==> src/rtl/vga_timing_gen.sv <==
`default_nettype none
//==============================================================================
// Module   : vga_timing_gen
// Desc     : VGA raster timing generator; geometry shadowed at frame boundaries.
// Revision : 1.0 - initial release
//==============================================================================
module vga_timing_gen #(
    parameter int CNT_WIDTH = 16,
    parameter int DIV_WIDTH = 8
) (
    input  logic                 pclk,
    input  logic                 presetn,
    input  logic                 en_i,
    input  logic                 hpol_i,
    input  logic                 vpol_i,
    input  logic [DIV_WIDTH-1:0] div_i,
    input  logic [CNT_WIDTH-1:0] hvsize_i,
    input  logic [CNT_WIDTH-1:0] hfpsize_i,
    input  logic [CNT_WIDTH-1:0] hsnsize_i,
    input  logic [CNT_WIDTH-1:0] hbpsize_i,
    input  logic [CNT_WIDTH-1:0] vvsize_i,
    input  logic [CNT_WIDTH-1:0] vfpsize_i,
    input  logic [CNT_WIDTH-1:0] vsnsize_i,
    input  logic [CNT_WIDTH-1:0] vbpsize_i,
    output logic                 pix_tick_o,
    output logic                 hsync_o,
    output logic                 vsync_o,
    output logic                 de_o,
    output logic [CNT_WIDTH-1:0] xpos_o,
    output logic [CNT_WIDTH-1:0] ypos_o,
    output logic                 frame_start_o,
    output logic                 line_end_o
);

    typedef enum logic [1:0] {
        PH_VIS = 2'd0,
        PH_FP  = 2'd1,
        PH_SN  = 2'd2,
        PH_BP  = 2'd3
    } phase_t;

    localparam logic [CNT_WIDTH-1:0] CNT_ONE = CNT_WIDTH'(1);
    localparam logic [DIV_WIDTH-1:0] DIV_ONE = DIV_WIDTH'(1);

    // Shadowed geometry, indexed by phase
    logic [CNT_WIDTH-1:0] hlen_q [4];
    logic [CNT_WIDTH-1:0] vlen_q [4];
    logic                 hpol_q, vpol_q;

    logic                 run_q, run_d, started_q, started_d;
    logic [DIV_WIDTH-1:0] div_q, div_d;
    phase_t               hst_q, hst_d, vst_q, vst_d;
    logic [CNT_WIDTH-1:0] hcnt_q, hcnt_d, vcnt_q, vcnt_d;
    logic                 de_q, de_d, hact_q, hact_d, vact_q, vact_d;
    logic                 fs_q, fs_d, le_q, le_d;
    logic [CNT_WIDTH-1:0] xpos_q, xpos_d, ypos_q, ypos_d;

    logic w_tick, w_hlast, w_vlast, w_hwrap, w_vwrap, w_load, w_hpol, w_vpol;

    // A zero-length phase behaves as a one-tick phase
    function automatic logic phase_last(input logic [CNT_WIDTH-1:0] cnt,
                                        input logic [CNT_WIDTH-1:0] len);
        return (len == '0) || (cnt == len - CNT_ONE);
    endfunction

    function automatic phase_t phase_next(input phase_t ph);
        case (ph)
            PH_VIS:  return PH_FP;
            PH_FP:   return PH_SN;
            PH_SN:   return PH_BP;
            default: return PH_VIS;
        endcase
    endfunction

    assign w_tick  = en_i && run_q && (div_q >= div_i);
    assign w_hlast = phase_last(hcnt_q, hlen_q[hst_q]);
    assign w_vlast = phase_last(vcnt_q, vlen_q[vst_q]);
    assign w_hwrap = w_hlast && (hst_q == PH_BP);
    assign w_vwrap = w_vlast && (vst_q == PH_BP);
    assign w_load  = en_i && (!run_q || (w_tick && started_q && w_hwrap && w_vwrap));

    always_ff @(posedge pclk or negedge presetn) begin
        if (!presetn) begin
            for (int i = 0; i < 4; i++) begin
                hlen_q[i] <= '0;
                vlen_q[i] <= '0;
            end
            hpol_q <= 1'b0;
            vpol_q <= 1'b0;
        end else if (w_load) begin
            hlen_q[PH_VIS] <= hvsize_i;
            hlen_q[PH_FP]  <= hfpsize_i;
            hlen_q[PH_SN]  <= hsnsize_i;
            hlen_q[PH_BP]  <= hbpsize_i;
            vlen_q[PH_VIS] <= vvsize_i;
            vlen_q[PH_FP]  <= vfpsize_i;
            vlen_q[PH_SN]  <= vsnsize_i;
            vlen_q[PH_BP]  <= vbpsize_i;
            hpol_q         <= hpol_i;
            vpol_q         <= vpol_i;
        end
    end

    always_comb begin
        run_d     = en_i;
        started_d = started_q;
        div_d     = div_q;
        hst_d     = hst_q;
        hcnt_d    = hcnt_q;
        vst_d     = vst_q;
        vcnt_d    = vcnt_q;
        fs_d      = 1'b0;
        le_d      = 1'b0;
        if (!en_i) begin
            started_d = 1'b0;
            div_d     = '0;
            hst_d     = PH_VIS;
            hcnt_d    = '0;
            vst_d     = PH_VIS;
            vcnt_d    = '0;
        end else if (run_q) begin
            div_d = w_tick ? '0 : div_q + DIV_ONE;
            if (w_tick && !started_q) begin
                // First tick after enable enters pixel (0,0); counters are already clear
                started_d = 1'b1;
                fs_d      = 1'b1;
            end else if (w_tick) begin
                if (w_hlast) begin
                    hst_d  = phase_next(hst_q);
                    hcnt_d = '0;
                    if (w_hwrap) begin
                        if (w_vlast) begin
                            vst_d  = phase_next(vst_q);
                            vcnt_d = '0;
                        end else begin
                            vcnt_d = vcnt_q + CNT_ONE;
                        end
                    end
                end else begin
                    hcnt_d = hcnt_q + CNT_ONE;
                end
                fs_d = w_hwrap && w_vwrap;
                le_d = (hst_d == PH_BP) && phase_last(hcnt_d, hlen_q[PH_BP]);
            end
        end
        de_d   = started_d && (hst_d == PH_VIS) && (vst_d == PH_VIS);
        hact_d = started_d && (hst_d == PH_SN);
        vact_d = started_d && (vst_d == PH_SN);
        xpos_d = (hst_d == PH_VIS) ? hcnt_d : '0;
        ypos_d = (vst_d == PH_VIS) ? vcnt_d : '0;
    end

    always_ff @(posedge pclk or negedge presetn) begin
        if (!presetn) begin
            run_q     <= 1'b0;
            started_q <= 1'b0;
            div_q     <= '0;
            hst_q     <= PH_VIS;
            hcnt_q    <= '0;
            vst_q     <= PH_VIS;
            vcnt_q    <= '0;
            de_q      <= 1'b0;
            hact_q    <= 1'b0;
            vact_q    <= 1'b0;
            fs_q      <= 1'b0;
            le_q      <= 1'b0;
            xpos_q    <= '0;
            ypos_q    <= '0;
        end else begin
            run_q     <= run_d;
            started_q <= started_d;
            div_q     <= div_d;
            hst_q     <= hst_d;
            hcnt_q    <= hcnt_d;
            vst_q     <= vst_d;
            vcnt_q    <= vcnt_d;
            de_q      <= de_d;
            hact_q    <= hact_d;
            vact_q    <= vact_d;
            fs_q      <= fs_d;
            le_q      <= le_d;
            xpos_q    <= xpos_d;
            ypos_q    <= ypos_d;
        end
    end

    // While stopped the sync lines idle at the live polarity inputs
    assign w_hpol = run_q ? hpol_q : hpol_i;
    assign w_vpol = run_q ? vpol_q : vpol_i;

    assign pix_tick_o    = w_tick;
    assign hsync_o       = hact_q ? w_hpol : ~w_hpol;
    assign vsync_o       = vact_q ? w_vpol : ~w_vpol;
    assign de_o          = de_q;
    assign xpos_o        = xpos_q;
    assign ypos_o        = ypos_q;
    assign frame_start_o = fs_q;
    assign line_end_o    = le_q;

endmodule
`default_nettype wire

==> config.mk <==
export PLATFORM = asap7
export DESIGN_NAME = vga_timing_gen
export DESIGN_NICKNAME = d
export VERILOG_FILES = /design/src/rtl/vga_timing_gen.sv
export SDC_FILE = /design/constraint.sdc
export NUM_CORES = 1
export LEC_CHECK = 0
export ABC_AREA = 1
export BUFFER_PORTS_ARGS = -buffer_cell BUFx2_ASAP7_75t_R
export CAP_MARGIN = 40
export CORE_MARGIN = 0.75
export CORE_UTILIZATION = 61
export CORNER = WC
export CTS_BUF_LIST = BUFx4_ASAP7_75t_R
export DETAILED_ROUTE_END_ITERATION = 16
export GPL_ROUTABILITY_DRIVEN = 0
export MAX_ROUTING_LAYER = M5
export PLACE_DENSITY_LB_ADDON = 0.05
export SYNTH_ARGS = -nofsm -noshare
export SYNTH_HDL_FRONTEND = slang
export SYNTH_SLANG_ARGS = --single-unit
==> constraint.sdc <==
# times in ps, capacitances in fF
create_clock -name pclk -period 1190 [get_ports pclk]
set_input_delay 59.5 -clock pclk [delete_from_list [all_inputs] [get_ports pclk]]
set_output_delay 59.5 -clock pclk [all_outputs]
set_load 2 [all_outputs]
==> asap7_excerpts/config.mk <==
# Excerpt of asap7/config.mk
# The design's config.mk overrides what is set with ?=.
export DONT_USE_CELLS          = *x1p*_ASAP7* *xp*_ASAP7*
export DONT_USE_CELLS          += SDF* ICG*
export PLACE_DENSITY ?= 0.60
export MIN_ROUTING_LAYER       ?= M2
export MIN_CLK_ROUTING_LAYER   ?= M4
export MAX_ROUTING_LAYER       ?= M7
==> asap7_excerpts/tech.lef <==
# Excerpt of asap7/lef/asap7_tech_1x_201209.lef
LAYER M1
  TYPE ROUTING ;
  DIRECTION VERTICAL ;
  PITCH 0.036 ;
  WIDTH 0.018 ;
END M1
LAYER M2
  TYPE ROUTING ;
  DIRECTION HORIZONTAL ;
  WIDTH 0.018 ;
  PITCH 0.045 0.036 ;
END M2
LAYER M3
  TYPE ROUTING ;
  DIRECTION VERTICAL ;
  PITCH 0.036 ;
  WIDTH 0.018 ;
END M3
LAYER M4
  TYPE ROUTING ;
  DIRECTION HORIZONTAL ;
  PITCH 0.048 ;
  WIDTH 0.024 ;
END M4
LAYER M5
  TYPE ROUTING ;
  DIRECTION VERTICAL ;
  PITCH 0.048 ;
  WIDTH 0.024 ;
END M5
LAYER M6
  TYPE ROUTING ;
  DIRECTION HORIZONTAL ;
  PITCH 0.064 ;
  WIDTH 0.032 ;
END M6
LAYER M7
  TYPE ROUTING ;
  DIRECTION VERTICAL ;
  PITCH 0.064 ;
  WIDTH 0.032 ;
  TYPE ROUTING ;
  DIRECTION VERTICAL ;
END M7
# Excerpt of asap7/lef/asap7sc7p5t_28_R_1x_220121a.lef
SITE asap7sc7p5t
  CLASS CORE ;
  SIZE 0.054 BY 0.270 ;
END asap7sc7p5t
==> asap7_excerpts/setRC.tcl <==
# Excerpt of asap7/setRC.tcl
# kohm/um and fF/um, for estimates until the routed wires are extracted.
set_layer_rc -layer M2 -resistance 4.62311E-02 -capacitance 1.84542E-01
set_layer_rc -layer M3 -resistance 3.63251E-02 -capacitance 1.53955E-01
set_layer_rc -layer M4 -resistance 2.03083E-02 -capacitance 1.89434E-01
set_layer_rc -layer M5 -resistance 1.93005E-02 -capacitance 1.71593E-01
set_layer_rc -layer M6 -resistance 1.18619E-02 -capacitance 1.76146E-01
set_layer_rc -layer M7 -resistance 1.25311E-02 -capacitance 1.47030E-01
set_wire_rc -signal -resistance 3.23151E-02 -capacitance 1.73323E-01
set_wire_rc -clock -resistance 5.13971E-02 -capacitance 1.44549E-01
==> asap7_excerpts/cells.lib <==
/* Excerpt of the cell library that the flow read, with its values unchanged. It holds, for a
   selection of cell families, the type with the most total area after synthesis (run 1). It also
   covers part of the worst setup path after synthesis (run 1). Some of that path's arcs have their
   delay table, with only the index points near the path's slews and loads. Of an arc's conditions,
   only those that set its delay on the path are kept. Further tables are examples, with their first
   few index points only. All files have the units and conditions of the first. Everything else is
   left out. */
/* asap7/lib/NLDM/asap7sc7p5t_AO_RVT_SS_nldm_211120.lib.gz */
library (asap7sc7p5t_AO_RVT_SS_nldm_211120) {
  delay_model : table_lookup;
  capacitive_load_unit (1,ff);
  leakage_power_unit : "1pW";
  time_unit : "1ps";
  voltage_unit : "1V";
  input_threshold_pct_fall : 50;
  input_threshold_pct_rise : 50;
  nom_temperature : 100;
  nom_voltage : 0.63;
  output_threshold_pct_fall : 50;
  output_threshold_pct_rise : 50;
  slew_lower_threshold_pct_fall : 10;
  slew_lower_threshold_pct_rise : 10;
  slew_upper_threshold_pct_fall : 90;
  slew_upper_threshold_pct_rise : 90;
  operating_conditions (PVT_0P63V_100C) {
    process : 1;
    temperature : 100;
    voltage : 0.63;
  }
  lu_table_template (delay_template_7x7_x1) {
    variable_1 : input_net_transition;
    variable_2 : total_output_net_capacitance;
  }
  cell (AOI21x1_ASAP7_75t_R) {
    area : 0.11664;
    pin (Y) {
      direction : output;
      function : "(!A1 * !B) + (!A2 * !B)";
      timing () {
        related_pin : "B";
        timing_sense : negative_unate;
        timing_type : combinational;
        when : "(A1 * !A2)";
        cell_fall (delay_template_7x7_x1) {
          index_1 ("20, 40");
          index_2 ("1.44, 2.88");
          values ( \
            "17.3243, 22.6154", \
            "23.3249, 30.1635" \
          );
        }
      }
    }
    pin (A1) {
      direction : input;
      capacitance : 1.02945;
      rise_capacitance : 1.02081;
      fall_capacitance : 1.02945;
    }
    pin (A2) {
      direction : input;
      capacitance : 0.885352;
      rise_capacitance : 0.885352;
      fall_capacitance : 0.883103;
    }
    pin (B) {
      direction : input;
      capacitance : 1.06635;
      rise_capacitance : 1.06635;
      fall_capacitance : 1.06424;
    }
  }
}
/* asap7/lib/NLDM/asap7sc7p5t_INVBUF_RVT_SS_nldm_220122.lib.gz */
library (asap7sc7p5t_INVBUF_RVT_SS_nldm_211120) {
  lu_table_template (delay_template_7x7_x1) {
    variable_1 : input_net_transition;
    variable_2 : total_output_net_capacitance;
  }
  cell (BUFx6f_ASAP7_75t_R) {
    area : 0.1458;
    pin (Y) {
      direction : output;
      function : "A";
      timing () {
        related_pin : "A";
        timing_sense : positive_unate;
        timing_type : combinational;
        cell_fall (delay_template_7x7_x1) {
          index_1 ("20, 40, 80, 160");
          index_2 ("2.88, 5.76, 11.52, 23.04");
          values ( \
            "28.8082, 32.1925, 37.8381, 47.8333", \
            "35.6888, 39.0962, 44.7122, 54.6717", \
            "45.8207, 49.4843, 55.4354, 65.6246", \
            "59.1864, 63.2342, 69.599, 80.1976" \
          );
        }
      }
    }
    pin (A) {
      direction : input;
      capacitance : 1.11924;
      rise_capacitance : 1.11924;
      fall_capacitance : 1.11802;
    }
  }
  cell (INVx3_ASAP7_75t_R) {
    area : 0.0729;
    pin (Y) {
      direction : output;
      function : "!A";
      timing () {
        related_pin : "A";
        timing_sense : negative_unate;
        timing_type : combinational;
        cell_fall (delay_template_7x7_x1) {
          index_1 ("40, 80");
          index_2 ("2.88, 5.76, 11.52, 23.04");
          values ( \
            "19.5175, 26.2252, 36.3408, 54.9979", \
            "26.2912, 36.0137, 49.9321, 70.5074" \
          );
        }
      }
    }
    pin (A) {
      direction : input;
      capacitance : 1.64217;
      rise_capacitance : 1.64217;
      fall_capacitance : 1.6398;
    }
  }
}
/* asap7/lib/NLDM/asap7sc7p5t_OA_RVT_SS_nldm_211120.lib.gz */
library (asap7sc7p5t_OA_RVT_SS_nldm_211120) {
  lu_table_template (delay_template_7x7_x1) {
    variable_1 : input_net_transition;
    variable_2 : total_output_net_capacitance;
  }
  cell (OAI21x1_ASAP7_75t_R) {
    area : 0.11664;
    leakage_power () {
      value : 1909.21;
    }
    pin (Y) {
      direction : output;
      function : "(!A1 * !A2) + (!B)";
      timing () {
        related_pin : "B";
        timing_sense : negative_unate;
        timing_type : combinational;
        when : "(!A1 * A2)";
        cell_fall (delay_template_7x7_x1) {
          index_1 ("20, 40");
          index_2 ("5.76, 11.52, 23.04");
          values ( \
            "38.6751, 63.8983, 114.026", \
            "45.6785, 70.674, 120.624" \
          );
        }
      }
    }
    pin (A1) {
      direction : input;
      capacitance : 1.02824;
      rise_capacitance : 1.02824;
      fall_capacitance : 1.01848;
    }
    pin (A2) {
      direction : input;
      capacitance : 0.874367;
      rise_capacitance : 0.874367;
      fall_capacitance : 0.872499;
    }
    pin (B) {
      direction : input;
      capacitance : 1.16756;
      rise_capacitance : 1.16664;
      fall_capacitance : 1.16756;
    }
  }
}
/* asap7/lib/NLDM/asap7sc7p5t_SEQ_RVT_SS_nldm_220123.lib */
library (asap7sc7p5t_SEQ_RVT_SS_nldm_220123) {
  power_lut_template (passive_power_template_7x1) {
    variable_1 : input_transition_time;
  }
  cell (DFFASRHQNx1_ASAP7_75t_R) {
    area : 0.37908;
    leakage_power () {
      value : 4004.39;
    }
    pin (QN) {
      direction : output;
      function : "IQN";
    }
    pin (CLK) {
      direction : input;
      capacitance : 0.433982;
      rise_capacitance : 0.433982;
      fall_capacitance : 0.433396;
      internal_power () {
        when : "(!D * !RESETN * !SETN * !QN)";
        rise_power (passive_power_template_7x1) {
          index_1 ("5, 10");
          values ( \
            "0.212268, 0.210696" \
          );
        }
      }
    }
    pin (D) {
      direction : input;
      capacitance : 0.527811;
      rise_capacitance : 0.527811;
      fall_capacitance : 0.521693;
    }
    pin (RESETN) {
      direction : input;
      capacitance : 0.704025;
      rise_capacitance : 0.704025;
      fall_capacitance : 0.701066;
    }
    pin (SETN) {
      direction : input;
      capacitance : 1.02641;
      rise_capacitance : 1.02641;
      fall_capacitance : 1.0259;
    }
    ff (IQN,IQNN) {
      clear : "!SETN";
      clocked_on : "CLK";
      next_state : "!D";
      preset : "!RESETN";
    }
  }
}
/* asap7/lib/NLDM/asap7sc7p5t_SIMPLE_RVT_SS_nldm_211120.lib.gz */
library (asap7sc7p5t_SIMPLE_RVT_SS_nldm_211120) {
  lu_table_template (delay_template_7x7_x1) {
    variable_1 : input_net_transition;
    variable_2 : total_output_net_capacitance;
  }
  cell (NAND2x1_ASAP7_75t_R) {
    area : 0.08748;
    leakage_power () {
      value : 1019.9;
    }
    pin (Y) {
      direction : output;
      function : "(!A) + (!B)";
      timing () {
        related_pin : "A";
        timing_sense : negative_unate;
        timing_type : combinational;
        cell_rise (delay_template_7x7_x1) {
          index_1 ("10, 20, 40, 80");
          index_2 ("0.72, 1.44, 2.88, 5.76");
          values ( \
            "16.7544, 21.5823, 30.9931, 49.4975", \
            "20.3222, 25.1208, 34.5319, 53.1347", \
            "27.0473, 32.5429, 42.1174, 60.3528", \
            "36.5192, 44.0199, 56.3233, 75.6876" \
          );
        }
      }
    }
    pin (A) {
      direction : input;
      capacitance : 0.924899;
      rise_capacitance : 0.924899;
      fall_capacitance : 0.89242;
    }
    pin (B) {
      direction : input;
      capacitance : 0.924444;
      rise_capacitance : 0.924352;
      fall_capacitance : 0.924444;
    }
  }
  cell (NOR2x1_ASAP7_75t_R) {
    area : 0.08748;
    leakage_power () {
      value : 1352.53;
    }
    pin (Y) {
      direction : output;
      function : "(!A * !B)";
      timing () {
        related_pin : "B";
        timing_sense : negative_unate;
        timing_type : combinational;
        cell_rise (delay_template_7x7_x1) {
          index_1 ("20, 40, 80");
          index_2 ("0.72, 1.44, 2.88");
          values ( \
            "16.5138, 21.2471, 30.6211", \
            "20.4932, 26.8619, 36.9603", \
            "25.4163, 33.7926, 47.462" \
          );
        }
      }
    }
    pin (A) {
      direction : input;
      capacitance : 0.940205;
      rise_capacitance : 0.913092;
      fall_capacitance : 0.940205;
    }
    pin (B) {
      direction : input;
      capacitance : 0.955654;
      rise_capacitance : 0.955654;
      fall_capacitance : 0.953931;
    }
  }
  cell (XOR2x2_ASAP7_75t_R) {
    area : 0.16038;
    leakage_power () {
      value : 3291.53;
    }
    pin (Y) {
      direction : output;
      function : "(A * !B) + (!A * B)";
      timing () {
        related_pin : "A";
        timing_sense : negative_unate;
        timing_type : combinational;
        when : "B";
        cell_rise (delay_template_7x7_x1) {
          index_1 ("10, 20, 40, 80");
          index_2 ("1.44, 2.88, 5.76");
          values ( \
            "49.1874, 55.1275, 65.463", \
            "52.5122, 58.5064, 68.843", \
            "58.6494, 64.6361, 74.9699", \
            "67.591, 73.5733, 83.9488" \
          );
        }
      }
    }
    pin (A) {
      direction : input;
      capacitance : 0.847255;
      rise_capacitance : 0.783507;
      fall_capacitance : 0.847255;
    }
    pin (B) {
      direction : input;
      capacitance : 0.901156;
      rise_capacitance : 0.901156;
      fall_capacitance : 0.893152;
    }
  }
}
Word level (Yosys, flattened, before mapping)
Index checks and enable logic that the tools add are counted.
Cells by class
  $add $sub $neg: 6
  $mul: 0
  div/mod/pow operators: 0
  magnitude comparators: 3
  equal/unequal tests: 13
  shift-type cells: 0
  mux-type cells: 60
  bitwise logic cells: 4
  reduce and logical (&&, ||, !) cells: 28
Operators by type and width (number)
  $mux 16: 22
  $bmux 16 s2: 2
  $eq 16x16->1: 3
  $logic_not 16->1: 3
  $sub 16x1->16 const B: 3
  $add 16x1->16 const B: 2
  $mux 2: 16
  $mux 8: 3
  $logic_and 1x1->1: 15
  $mux 1: 15
  $eq 2x2->1 const B: 7
  $pmux 2 s3: 2
  $add 8x1->8 const B: 1
  $ge 8x8->1: 1
  $logic_not 2->1: 4
  $ge 3x3->1 const B: 2
  $not 2->3: 2
  $eq 2x1->1 const B: 2
  $logic_or 1x1->1: 4
  $logic_not 1->1: 2
  $ne 2x1->1 const B: 1
  $not 1->1: 2
Storage, ports and cells
  register bits after elaboration: 213
  bits in latches: 0
  memory bits (writable): 0
  bits in read-only memories: 0
  bits of input ports: 141
  output and inout port bits: 38
  word-level logic and storage cells: 138
  memories: 0

Longest topological paths before layout
Gate-level depths: netlist (run 1).
  depth after elaboration: 19
  depth in mapped cells: 25

Worst setup path after synthesis (run 1)
No wires, ideal clock.
  path type: reg-to-reg
  from: register hst_q[0]
  to: register ypos_q[10] (netlist: ypos_o[10])
  setup time: 36.4 ps
  data arrival time: 880.0 ps
  data required time: 1153.6 ps
  setup slack: 273.6 ps
  cell stages (with the launch flop): 23
  clock period less this slack: 916.4 ps
  cells stage by stage: DFFASRHQNx1 BUFx6f BUFx3 OAI21x1 NOR2x1 NOR2x1 NOR2x2 NAND2x1 NOR2x1 XOR2x2 AOI21x1 NAND2x1 NOR2x1 AOI21x1 NOR2x2 NAND2x2 INVx3 NAND2x1 OAI21x1 NAND2x1 OAI21x1 BUFx6f NOR2x2
Between the ends
  word-level cells in the longest chain between the ends: 16
  elaborated cells between the ends (all ways): 24
Ends and longest elaborated chain
  from (decl): line 52  | phase_t hst_q, hst_d, vst_q, vst_d;
  from (signal assigned): line 173  | hst_q <= hst_d;
  $not 2->3 (implied by the code): line 76  | assign w_hlast = phase_last(hcnt_q, hlen_q[hst_q]);
  $bmux 16 s2: line 76
  $mux 16 (implied by the code) (2 in series): line 76
  $sub 16x1->16: line 63  | return (len == '0) || (cnt == len - CNT_ONE);
  $eq 16x16->1: line 63
  $logic_or 1x1->1: line 63
  $logic_and 1x1->1: line 78  | assign w_hwrap = w_hlast && (hst_q == PH_BP);
  $mux 2: line 131  | if (w_hwrap) begin
  $mux 2: line 128  | if (w_hlast) begin
  $mux 2: line 127  | end else if (w_tick) begin
  $mux 2: line 123  | if (w_tick && !started_q) begin
  $mux 2: line 121  | end else if (run_q) begin
  $mux 2: line 114  | if (!en_i) begin
  $logic_not 2->1: line 150  | ypos_d = (vst_d == PH_VIS) ? vcnt_d : '0;
  $mux 16 (*): line 150
  named net ypos_d[10]: line 56  | logic [CNT_WIDTH-1:0] xpos_q, xpos_d, ypos_q, ypos_d;
  to (signal assigned): line 183  | ypos_q <= ypos_d;
  to (decl): line 56
The timed path passes the listed nets; every way through them passes the cells marked *. The select of a mux whose other input is x is not followed.
A chain may end at the register's enable or synchronous reset.

Worst setup path in the final report (run 1)
  from: register vst_q[0]
  to: register hlen_q[28] (netlist bit)
Between the ends
  word-level cells in the longest chain between the ends: 11
  elaborated cells between the ends (all ways): 13
Ends and longest elaborated chain
  from (decl): line 52
  from (signal assigned): line 175  | vst_q <= vst_d;
  $not 2->3 (implied by the code): line 77  | assign w_vlast = phase_last(vcnt_q, vlen_q[vst_q]);
  $bmux 16 s2: line 77
  $mux 16 (implied by the code) (2 in series): line 77
  $sub 16x1->16: line 63
  $eq 16x16->1: line 63
  $logic_or 1x1->1: line 63
  $logic_and 1x1->1 (*): line 79  | assign w_vwrap = w_vlast && (vst_q == PH_BP);
  $logic_and 1x1->1 (*): line 80  | assign w_load = en_i && (!run_q || (w_tick && started_q && w_hwrap && w_vwrap));
  $logic_or 1x1->1 (*): line 80
  $logic_and 1x1->1 (*): line 80
  to (signal, indexed assignment): line 91  | hlen_q[PH_VIS] <= hvsize_i;
  to (signal, indexed assignment): line 92  | hlen_q[PH_FP] <= hfpsize_i;
  to (signal, indexed assignment): line 93  | hlen_q[PH_SN] <= hsnsize_i;
  to (decl): line 46  | logic [CNT_WIDTH-1:0] hlen_q [4];
Mark *: on every way between the ends. The rest lies on a longest branch, timed or not. The select of a mux whose other input is x is not followed.

Cells and area after synthesis (run 1), for the excerpt's cell types
Instances and area
  DFFASRHQNx1: number 213, area 80.744 µm²
  OAI21x1: number 234, area 27.294 µm²
  NAND2x1: number 260, area 22.745 µm²
  NOR2x1: number 220, area 19.246 µm²
  XOR2x2: number 67, area 10.745 µm²
  AOI21x1: number 29, area 3.383 µm²
  BUFx6f: number 15, area 2.187 µm²
  INVx3: number 4, area 0.292 µm²
  types not in the excerpt (30): number 588, area 51.234 µm²
  total: number 1630, area 217.869 µm²

Worst setup path after synthesis (run 1), arc by arc
No wires, ideal clock.
Start of the path
  path type: reg-to-reg
  clock arrival at the launching flip-flop: 0.0 ps
Arc by arc
  DFFASRHQNx1: timing arc CLK->QN, edges rise->fall, slew at the input 0.0 ps, load capacitance 2.76 fF, cell delay 100.8 ps
  BUFx6f: timing arc A->Y, edges fall->fall, slew at the input 58.8 ps, load capacitance 8.69 fF, cell delay 46.9 ps
  BUFx3: timing arc A->Y, edges fall->fall, slew at the input 23.3 ps, load capacitance 8.72 fF, cell delay 45.4 ps
  OAI21x1: timing arc A2->Y, edges fall->rise, slew at the input 35.9 ps, load capacitance 1.86 fF, cell delay 30.1 ps
  NOR2x1: timing arc B->Y, edges rise->fall, slew at the input 51.2 ps, load capacitance 0.95 fF, cell delay 24.5 ps
  NOR2x1: timing arc B->Y, edges fall->rise, slew at the input 23.9 ps, load capacitance 2.54 fF, cell delay 29.6 ps
  NOR2x2: timing arc A->Y, edges rise->fall, slew at the input 44.1 ps, load capacitance 3.36 fF, cell delay 30.6 ps
  NAND2x1: timing arc A->Y, edges fall->rise, slew at the input 31.1 ps, load capacitance 2.82 fF, cell delay 38.3 ps
  NOR2x1: timing arc A->Y, edges rise->fall, slew at the input 52.6 ps, load capacitance 1.87 fF, cell delay 34.2 ps
  XOR2x2: timing arc A->Y, edges fall->rise, slew at the input 34.9 ps, load capacitance 1.65 fF, cell delay 58.0 ps
  AOI21x1: timing arc B->Y, edges rise->fall, slew at the input 21.4 ps, load capacitance 1.47 fF, cell delay 17.9 ps
  NAND2x1: timing arc A->Y, edges fall->rise, slew at the input 29.7 ps, load capacitance 0.91 fF, cell delay 25.0 ps
  NOR2x1: timing arc A->Y, edges rise->fall, slew at the input 27.4 ps, load capacitance 1.03 fF, cell delay 21.5 ps
  AOI21x1: timing arc A1->Y, edges fall->rise, slew at the input 21.4 ps, load capacitance 6.90 fF, cell delay 58.4 ps
  NOR2x2: timing arc B->Y, edges rise->fall, slew at the input 107.1 ps, load capacitance 3.35 fF, cell delay 42.0 ps
  NAND2x2: timing arc B->Y, edges fall->rise, slew at the input 42.6 ps, load capacitance 6.65 fF, cell delay 43.3 ps
  INVx3: timing arc A->Y, edges rise->fall, slew at the input 64.6 ps, load capacitance 5.93 fF, cell delay 32.6 ps
  NAND2x1: timing arc A->Y, edges fall->rise, slew at the input 34.7 ps, load capacitance 0.87 fF, cell delay 26.4 ps
  OAI21x1: timing arc A2->Y, edges rise->fall, slew at the input 28.1 ps, load capacitance 1.41 fF, cell delay 19.9 ps
  NAND2x1: timing arc B->Y, edges fall->rise, slew at the input 33.0 ps, load capacitance 1.17 fF, cell delay 24.7 ps
  OAI21x1: timing arc B->Y, edges rise->fall, slew at the input 29.3 ps, load capacitance 7.80 fF, cell delay 50.8 ps
  BUFx6f: timing arc A->Y, edges fall->fall, slew at the input 80.7 ps, load capacitance 19.25 fF, cell delay 62.4 ps
  NOR2x2: timing arc B->Y, edges fall->rise, slew at the input 41.0 ps, load capacitance 0.53 fF, cell delay 16.8 ps
End of the path
  data arrival time: 880.0 ps
  data required time: 1153.6 ps
  setup slack: 273.6 ps

==> flow_metrics.py, run 1 <==
metrics = {
    "timing": {
        "worst_pin_slew_ps": 267,
        "post-route-period-util": 0.916,
        "tns_ps": 0,
        "slew_headroom": 0.165,
        "grt_setup_unrepaired": "false",
        "fmax_ghz": 0.917,
        "hold_violations": 0,
        "clock_skew_ps": 13.9,
        "setup_viol": 0,
        "finalMaxSlewViolations": 0,
        "fin_ws_ps": 99.8,
        "fin_crit_ps": 1090,
    },
    "floorplan": {
        "dieArea_um2": 416,
        "start_util": 0.621,
        "dieHeight_um": 20.4,
        "rows": 69,
        "ios": 179,
        "design.core.area_um2": 351,
        "fp.dieW_um": 20.4,
    },
    "drt": {
        "route.detailed.drc": 0,
        "highest_layer": "M5",
        "wl_m4_um": 571,
        "wl_per_cell_um": 1.96,
        "drt_wl_total_um": 5010,
        "vias_per_cell": 6.67,
        "wl_m3_um": 2550,
        "drt-pass1-iter-count": 4,
        "m2_length_um": 1760,
        "first_iter_violations": 363,
        "ant_nets": 0,
        "route.vias.total": 17000,
    },
    "placed_design": {
        "post-place-ws_ps": 125,
        "hpwlAfterDp_um": 3350,
        "port_buffers": 178,
    },
    "setup_path": {
        "crit_type": "flip-flop to flip-flop",
        "critical_path_required_ps": 1292,
        "start_kind": "flip-flop",
        "crit_path_max_fanout": 47,
        "cp-end-kind": "flip-flop",
        "critPathArrivalTime_ps": 1193,
        "r2r_cells": 22,
    },
    "synthesis": {
        "ys_seq_area_frac": 0.371,
        "ys_types": 38,
        "synth_top_area_share": 0.371,
        "synth.largest_area_cell": "DFFASRHQNx1",
        "postSynthAreaPerCell_um2": 0.134,
        "ys_seq_elements": 213,
        "syn_inst": 1630,
        "yosysWarnings": 1,
        "synth_common_cells": "NAND2x1, OAI21x1, NOR2x1",
        "yosysMostFrequentCell": "NAND2x1",
        "synthFlopType": "DFFASRHQNx1",
        "synth_top_cells_by_area": "DFFASRHQNx1, OAI21x1, NAND2x1, NOR2x1, XOR2x2",
        "syn_area_um2": 218,
        "async_flop_share": 1.00,
    },
    "layout": {
        "drive_above_1_share": 0.348,
        "nets": 2524,
        "diodes": 0,
        "multiInputGateArea_um2": 119,
        "final.fill_count": 1630,
        "syn2layout_area_growth_pct": 25.5,
        "regArea_um2": 80.7,
    },
    "clocking": {
        "cts_tree": "done",
        "clock_latency_ps": 145,
        "cts_sinks": 213,
        "post-cts-setup-buffers": 0,
        "clockRootBuffer": "BUFx4",
        "cts.htree.levels": 2,
        "cts.path.max_buffers": 3,
        "cts_hold_buf": 383,
        "numCtsBuffers": 39,
        "clk_pin_slew_ps": 27,
    },
    "worst_hold_path": {
        "hold_class": "input port to async pin",
    },
    "power": {
        "seq_power_share": 0.362,
        "netSwitchingPower_w": 0.000151,
        "p_int_w": 0.000258,
        "peakVddDrop_mv": 0.603,
        "swShare": 0.366,
        "power.leakage_nw": 2770,
        "p_per_area_mw_per_mm2": 1500,
        "p_total_w": 0.000411,
        "p_clk_frac": 0.328,
        "comb_power_share": 0.309,
    },
    "outcome": {
        "status": "finished clean",
    },
    "grt": {
        "grt_pass1_vias": 15900,
        "grt_max_degree": 78,
        "grt_overflow_total": 0,
        "grt_pass1_wl_um": 7950,
        "grt_usage": 0.194,
    },
    "flow_run": {
        "drv_cap": 0,
    },
}
[metal layers]
metal,GRT usage,vias to the layer above
M7,-,-
M6,-,0
M5,0.0278,0
M4,0.0265,159
M3,0.310,1188
M2,0.362,9206
M1,-,6451
[per-stage QoR]
stage | utilization | instance area, um^2 | hold slack [ps] | instances
floorplan | - | 227 | 31.3 | 1842
global placement | 0.679 | 238 | 81.5 | 2093
CTS | 0.778 | 273 | 0.0247 | 2545
global route | 0.779 | 273 | 0.872 | 2549
detailed placement | 0.679 | 238 | 81.9 | 2093
finish | 0.779 | 273 | 5.88 | 2549
[worst max-delay path, stage by stage (launching register included)]
cell	delay, ps
DFFASRHQNx1	107
BUFx5	78
OAI21x1	39
AOI21x1	23
NOR2x1	48
NOR2x1	46
NAND2x1	74
NOR2x1	43
NAND2x1	43
XNOR2x2	69
INVx1	20
OAI21x1	19
NOR2x1	19
NAND2x1	16
OAI21x1	27
NAND2x1	33
NOR2x1	26
AO21x2	57
BUFx6f	50
BUFx6f	79
NAND2x1	30
BUFx2	40
OAI21x1	11
[power groups by stage]
| stage | clock (W) | combinational, W | sequential (W) |
|---|---|---|---|
| floorplan | 0 | 0.0000918 | 0.000147 |
| global placement | 0 | 0.000108 | 0.000151 |
| detailed placement | 0 | 0.000109 | 0.000151 |
| CTS | 0.000135 | 0.000124 | 0.000148 |
| global route | 0.000142 | 0.000133 | 0.000149 |
| finish | 0.000135 | 0.000127 | 0.000149 |
[flip-flops by register name (all words and copies together), names as in the netlist]
register	cells
vact_q	1
hpol_q	1
line_end_o	1
run_q	1
hst_q	2
ypos_o	16
hcnt_q	16
hact_q	1
started_q	1
vpol_q	1
vcnt_q	16
frame_start_o	1
de_o	1
div_q	8
vst_q	2
xpos_o	16
vlen_q	64
hlen_q	64
[cell usage in the layout (no fill, tap or decap), drive strengths merged]
master and count:
AND2 39, AND3 27, AND4 5, AND5 1
AO21 52, AO22 3, AO32 7, AOI21 29
AOI211 3, AOI22 2, BUF 645, DFFASRHQN 213
INV 230, NAND2 263, NAND3 52, NOR2 240
NOR3 9, OA21 14, OA211 14, OA22 1
OAI21 234, OAI22 22, OR2 5, OR3 5
OR4 3, TIEHI 213, XNOR2 12, XOR2 68
[area by class of cell]
class,count,share of cell area
Sequential cell,213,0.295
Clock inverter,11,0.00288
Clock buffer,58,0.0216
Tie cell,213,0.0341
Timing Repair Buffer,587,0.159
Inverter,219,0.0356
Multi-Input combinational cell,1110,0.437
Tap cell,138,0.0147
[worst paths after layout]
check	startpoint	endpoint	slack, ps
worst min register to register	vlen_q[44]$_DFFE_PN0P_	vlen_q[44]$_DFFE_PN0P_	81
worst min-delay path	presetn	vlen_q[55]$_DFFE_PN0P_	6
min in group pclk	hbpsize_i[5]	hlen_q[5]$_DFFE_PN0P_	7
worst max-delay path	vst_q[0]$_DFF_PN0_	hlen_q[28]$_DFFE_PN0P_	100
worst max register to register	vst_q[0]$_DFF_PN0_	hlen_q[28]$_DFFE_PN0P_	100
max in group asynchronous	presetn	hlen_q[7]$_DFFE_PN0P_	1081
[cells by family (layout without fill, tap and decap cells)]
family          Yosys count  after routing  synth area share
compound gates          381            381             0.200
xor+xnor                 80             80            0.0590
buf+inv                 306            875            0.0814
flops                   213            213             0.371
other cells               1            213          0.000201
simple gates            649            649             0.288
(Power assumes the default switching activity.)
==> run 2, diff against run 1 <==
--- a/config.mk
+++ b/config.mk
@@ -5,7 +5,6 @@
 export SDC_FILE = /design/constraint.sdc
 export NUM_CORES = 1
 export LEC_CHECK = 0
-export ABC_AREA = 1
 export BUFFER_PORTS_ARGS = -buffer_cell BUFx2_ASAP7_75t_R
 export CAP_MARGIN = 40
 export CORE_MARGIN = 0.75
==> run 2 against run 1 <==
Count of clock-buffer cells in the layout shrank 7. Highest routed layer unchanged. Critical path type unchanged. Combinational power shrank 11%. Area after synthesis shrank 7.6%. Worst setup slack lost 57 ps. Global-route usage shrank 0.13 points. Sequential share of layout area grew 2.1 points. Non-clock buffer count grew 1. Clock power shrank 9.6%. Synthesized cell count shrank 13%. Final area shrank 6.6%. Largest cell class unchanged. Maximum frequency shrank 5.0%.
==> flow_metrics.py, run 2 <==
metrics = {
    "power": {
        "p_int_w": 0.000253,
        "seq_power_share": 0.388,
        "peakVddDrop_mv": 0.530,
        "p_total_w": 0.000384,
        "p_per_area_mw_per_mm2": 1500,
        "p_clk_frac": 0.317,
        "power.leakage_nw": 2680,
        "netSwitchingPower_w": 0.000129,
        "swShare": 0.335,
        "comb_power_share": 0.295,
    },
    "synthesis": {
        "async_flop_share": 1.00,
        "synth_fa_ha_area_frac": 0.00195,
        "ys_seq_area_frac": 0.401,
        "ys_seq_elements": 213,
        "synth_top_area_share": 0.401,
        "yosysMostFrequentCell": "DFFASRHQNx1",
        "synthSimpleGateAreaFrac": 0.247,
        "syn_area_um2": 201,
        "synthXorXnorAreaFrac": 0.0605,
        "yosysWarnings": 1,
        "synthFlopType": "DFFASRHQNx1",
        "synth_top_cells_by_area": "DFFASRHQNx1, NAND2x1, OAI21x1, XNOR2x2, NOR2x1",
        "synth_comb_area_leader": "simple AND/OR/NAND/NOR gates",
        "ys_types": 47,
        "synth_common_cells": "DFFASRHQNx1, NAND2x1, OAI21x1",
        "synth.largest_area_cell": "DFFASRHQNx1",
        "synth_compound_area_frac": 0.222,
        "syn_inst": 1421,
        "postSynthAreaPerCell_um2": 0.142,
    },
    "drt": {
        "route.vias.total": 16600,
        "first_iter_violations": 427,
        "drt-pass1-iter-count": 4,
        "wl_per_cell_um": 2.12,
        "drt_wl_total_um": 4920,
        "ant_nets": 0,
        "vias_per_cell": 7.13,
        "route.detailed.drc": 0,
    },
    "clocking": {
        "cts_hold_buf": 363,
        "clk_pin_slew_ps": 26,
        "cts_sinks": 213,
        "cts_tree": "done",
        "cts.htree.levels": 2,
        "numCtsBuffers": 38,
        "cts.path.max_buffers": 3,
        "clock_latency_ps": 144,
        "clockRootBuffer": "BUFx4",
        "post-cts-setup-buffers": 0,
    },
    "timing": {
        "tns_ps": 0,
        "hold_ws_ps": 8.82,
        "setup_viol": 0,
        "fin_ws_ps": 42.4,
        "worst_pin_slew_ps": 246,
        "fin_crit_ps": 1148,
        "hold_violations": 0,
        "clock_skew_ps": 15.4,
        "finalMaxSlewViolations": 0,
        "slew_headroom": 0.230,
        "fmax_ghz": 0.871,
        "grt_setup_unrepaired": "false",
        "post-route-period-util": 0.964,
    },
    "placed_design": {
        "hpwlAfterDp_um": 3070,
        "placed_cells": 1876,
        "port_buffers": 178,
        "post-place-ws_ps": 93.4,
    },
    "floorplan": {
        "rows": 67,
        "start_util": 0.614,
        "dieArea_um2": 387,
        "ios": 179,
        "dieHeight_um": 19.7,
        "design.core.area_um2": 328,
        "fp.dieW_um": 19.7,
    },
    "setup_path": {
        "critical_path_required_ps": 1322,
        "start_kind": "flip-flop",
        "crit_path_max_fanout": 56,
        "crit_type": "flip-flop to flip-flop",
        "critPathArrivalTime_ps": 1279,
        "cp-end-kind": "flip-flop",
    },
    "flow_run": {
        "drv_cap": 0,
    },
    "layout": {
        "largestRegisters": "hlen_q (64), vlen_q (64)",
        "final_common_cell": "BUFx2",
        "nets": 2312,
        "final_cell_mix": "BUFx2, DFFASRHQNx1, TIEHIx1",
        "fin_cells": 2323,
        "diodes": 0,
        "drive_above_1_share": 0.452,
        "syn2layout_area_growth_pct": 26.8,
    },
    "grt": {
        "grt_usage": 0.192,
        "grt_pass1_wl_um": 7440,
        "grt_overflow_total": 0,
        "grt_max_degree": 74,
        "grt_pass1_vias": 15100,
    },
    "worst_hold_path": {
        "hold_class": "input port to flip-flop",
    },
    "outcome": {
        "status": "finished clean",
    },
}
==> run 2: cell count changes in the layout (fill, tap and decap cells not counted), sizes merged, moves of 30 or more <==
cell   change
OR4       +36
OR3       +30
NAND3     -51
XNOR2     +52
NAND2    -107
OA211     +44
OR2       +33
XOR2      -56
AND2      +52
INV      -110
AO21      +38
OAI21    -123
NOR2     -135
OA21      +32
==> run 2: routing by layer <==
| layer | wire length (um) | share of wire | GRT usage | up-vias |
|---|---|---|---|---|
| M1 | - | - | - | 6132 |
| M2 | 1710 | 0.35 | 0.367 | 8905 |
| M3 | 2450 | 0.50 | 0.296 | 1366 |
| M4 | 607 | 0.12 | 0.0308 | 158 |
| M5 | 152 | 0.031 | 0.0315 | 0 |
| M6 | 0 | 0 | - | 0 |
| M7 | 0 | 0 | - | - |
==> run 2: cell families after synthesis <==
kind of cell / after synthesis
xor gates and xnor gates: 76
and+or+nand+nor: 547
DFF: 213
other: 1
AOI/OAI and AO/OA: 378
buffers and inverters: 203
adders and majority gates: 3
==> run 2: final timing paths <==
check	depth (start not counted)	slack (ps)	endpoint	from
max	16	42	hlen_q[22]$_DFFE_PN0P_	vst_q[1]$_DFF_PN0_
min	5	9	vlen_q[58]$_DFFE_PN0P_	vvsize_i[10]
max reg2reg	16	42	hlen_q[22]$_DFFE_PN0P_	vst_q[1]$_DFF_PN0_
min reg2reg	1	82	hlen_q[43]$_DFFE_PN0P_	hlen_q[43]$_DFFE_PN0P_
max in group asynchronous	5	1055	vlen_q[37]$_DFFE_PN0P_	presetn
min in group asynchronous	5	26	div_q[2]$_DFFE_PN0P_	presetn
==> run 2: critical path, stage by stage, from the launching register on <==
cell and delay (ps):
DFFASRHQNx1 93, BUFx3 113, AND2x2 68, AOI211x1 25, OR4x1 100, OR4x1 109, OR4x1 70, OA31x2 46
OR5x1 75, OA33x2 62, OR4x1 69, OAI21x1 28, BUFx6f 45, BUFx6f 70, NOR2x1 47, AO21x1 40
BUFx2 30
==> run 2: through the flow <==
step,util,instance area [um^2]
floorplan,-,211
global placement,0.674,221
detailed placement,0.674,221
CTS,0.772,253
global route,0.778,255
finish,0.778,255
==> run 2: cell type report <==
| class | instances | area, um^2 |
|---|---|---|
| tap | 134 | 3.91 |
| inverter | 113 | 5.00 |
| sequential | 213 | 80.7 |
| clock inverter | 7 | 0.452 |
| tie | 213 | 9.32 |
| multi-input combinational | 1004 | 107 |
| timing repair buffer | 588 | 43.7 |
| clock buffer | 51 | 5.21 |
| fill | 1480 | 72.9 |
==> run 2: power groups by stage <==
stage | Sequential (W) | Clock (W) | Combinational [W]
6_report | 0.000149 | 0.000122 | 0.000113
5_1_grt | 0.000150 | 0.000128 | 0.000118
4_1_cts | 0.000148 | 0.000120 | 0.000108
3_5_place_dp | 0.000151 | 0 | 0.0000909
3_3_place_gp | 0.000150 | 0 | 0.0000899
2_1_floorplan | 0.000147 | 0 | 0.0000760
==> run 3, diff against run 2 <==
--- a/config.mk
+++ b/config.mk
@@ -13,6 +13,7 @@
 export CTS_BUF_LIST = BUFx4_ASAP7_75t_R
 export DETAILED_ROUTE_END_ITERATION = 16
 export GPL_ROUTABILITY_DRIVEN = 0
+export HOLD_SLACK_MARGIN = 10.0
 export MAX_ROUTING_LAYER = M5
 export PLACE_DENSITY_LB_ADDON = 0.05
 export SYNTH_ARGS = -nofsm -noshare
==> run 3 against run 2 <==
Final area is 0.20% higher. Sequential cell count stayed put. Clock power hardly changed. Critical path depth stayed put. Cell count is 0.30% higher. Core utilization is 0.16 points higher. Count of clock-buffer cells in the layout stayed put. Clock skew is 2.1 ps lower. Worst setup slack worse by 15 ps. Sequential power hardly changed. Via count is 0.13% lower. Critical endpoint unchanged.
==> flow_metrics.py, run 3 (same netlist as run 2, synthesis figures left out) <==
metrics = {
    "layout": {
        "final.fill_count": 1501,
        "largestRegisters": "hlen_q (64), vlen_q (64)",
        "fin_cells": 2330,
        "final_common_cell": "BUFx2",
        "drive_above_1_share": 0.454,
        "nets": 2319,
        "final_cell_mix": "BUFx2, DFFASRHQNx1, TIEHIx1",
        "diodes": 0,
        "syn2layout_area_growth_pct": 27.0,
    },
    "grt": {
        "grt_max_degree": 74,
        "grt_pass1_vias": 15300,
        "grt_overflow_total": 0,
        "grt_pass1_wl_um": 7700,
        "grt_usage": 0.200,
    },
    "clocking": {
        "numCtsBuffers": 38,
        "clock_latency_ps": 141,
        "clk_pin_slew_ps": 28,
        "cts_tree": "done",
        "cts_sinks": 213,
        "post-cts-setup-buffers": 0,
        "cts.path.max_buffers": 3,
        "clockRootBuffer": "BUFx4",
        "cts.htree.levels": 2,
    },
    "drt": {
        "drt_wl_total_um": 4920,
        "m2_length_um": 1710,
        "first_iter_violations": 371,
        "drt-pass1-iter-count": 4,
        "ant_nets": 0,
        "route.detailed.drc": 0,
        "wl_m4_um": 625,
        "wl_per_cell_um": 2.11,
        "highest_layer": "M5",
        "route.vias.total": 16500,
        "vias_per_cell": 7.10,
        "wl_m3_um": 2440,
    },
    "placed_design": {
        "placed_cells": 1876,
        "hpwlAfterDp_um": 3070,
        "port_buffers": 178,
    },
    "timing": {
        "clock_skew_ps": 13.3,
        "grt_setup_unrepaired": "false",
        "setup_viol": 0,
        "hold_violations": 0,
        "worst_pin_slew_ps": 245,
        "slew_headroom": 0.233,
        "finalMaxSlewViolations": 0,
        "tns_ps": 0,
        "post-route-period-util": 0.977,
        "fmax_ghz": 0.860,
        "fin_crit_ps": 1162,
    },
    "floorplan": {
        "rows": 67,
        "ios": 179,
        "design.core.area_um2": 328,
        "start_util": 0.614,
        "dieHeight_um": 19.7,
        "fp.dieW_um": 19.7,
        "dieArea_um2": 387,
    },
    "setup_path": {
        "crit_type": "flip-flop to flip-flop",
        "crit_path_max_fanout": 56,
        "critical_path_required_ps": 1320,
        "cp-end-kind": "flip-flop",
        "critPathArrivalTime_ps": 1292,
        "start_kind": "flip-flop",
    },
    "worst_hold_path": {
        "hold_class": "input port to flip-flop",
    },
    "flow_run": {
        "drv_cap": 0,
    },
    "power": {
        "swShare": 0.334,
        "p_int_w": 0.000253,
        "seq_power_share": 0.388,
        "p_clk_frac": 0.317,
        "comb_power_share": 0.296,
        "p_per_area_mw_per_mm2": 1500,
        "netSwitchingPower_w": 0.000128,
        "power.leakage_nw": 2700,
        "peakVddDrop_mv": 0.652,
    },
    "outcome": {
        "status": "finished clean",
    },
}
## run 3: layout make-up
| cell class | instances | area (um^2) | share of cell area |
|---|---|---|---|
| flip-flops and latches | 213 | 80.7 | 0.316 |
| inverters | 113 | 5.00 | 0.0195 |
| clock inverters | 7 | 0.452 | 0.00177 |
| well taps | 134 | 3.91 | 0.0153 |
| repair buffers | 595 | 44.2 | 0.173 |
| clock buffers | 51 | 5.21 | 0.0203 |
| tie cells | 213 | 9.32 | 0.0364 |
| multi-input cells | 1004 | 107 | 0.418 |
## run 3: metal layers
metal,vias up,global-route usage
M7,-,-
M6,0,-
M5,0,0.0321
M4,144,0.0343
M3,1349,0.317
M2,8901,0.370
M1,6146,-
## run 3: path summary, 6_finish.rpt
check	startpoint	to	slack (ps)	depth (start not counted)
setup / recovery	vst_q[1]$_DFF_PN0_	hlen_q[22]$_DFFE_PN0P_	28	16
hold / removal	hvsize_i[10]	hlen_q[58]$_DFFE_PN0P_	23	6
setup reg to reg	vst_q[1]$_DFF_PN0_	hlen_q[22]$_DFFE_PN0P_	28	16
hold reg to reg	hlen_q[43]$_DFFE_PN0P_	hlen_q[43]$_DFFE_PN0P_	82	1
max in group asynchronous	presetn	vlen_q[54]$_DFFE_PN0P_	1053	5
min in group asynchronous	presetn	div_q[2]$_DFFE_PN0P_	30	5
## run 3: per-stage QoR
stage | area [um^2] | power, W | setup WS [ps] | hold WS [ps] | utilization
2_1_floorplan | 211 | 0.000223 | 247 | 31.3 | -
3_3_place_gp | 221 | 0.000240 | 103 | 81.0 | 0.674
6_report | 256 | 0.000384 | 27.8 | 23.2 | 0.779
5_1_grt | 256 | 0.000396 | 11.0 | 15.7 | 0.779
3_5_place_dp | 221 | 0.000242 | 93.4 | 81.9 | 0.674
4_1_cts | 255 | 0.000378 | 62.5 | -47.2 | 0.778
## run 3: power by group through the flow
stage | Sequential [W] | Combinational (W) | Clock (W)
final | 0.000149 | 0.000114 | 0.000122
after global routing | 0.000150 | 0.000118 | 0.000128
after CTS | 0.000148 | 0.000109 | 0.000120
after detailed placement | 0.000151 | 0.0000909 | 0
after global placement | 0.000150 | 0.0000899 | 0
after floorplan | 0.000147 | 0.0000760 | 0
## run 3: timing repair
item,CTS,global route
setup endpoints to repair,0,0
hold buffers,388,8
hold endpoints to repair,217,17
## run 3: worst max-delay path, stage by stage, from the launching register on
cell	delay, ps
DFFASRHQNx1	94
BUFx3	110
AND2x2	70
AOI211x1	25
OR4x1	100
OR4x1	111
OR4x1	70
OA31x2	46
OR5x1	74
OA33x2	62
OR4x1	69
OAI21x1	28
BUFx6f	45
BUFx6f	70
NOR2x1	45
AO21x1	40
BUFx2	30
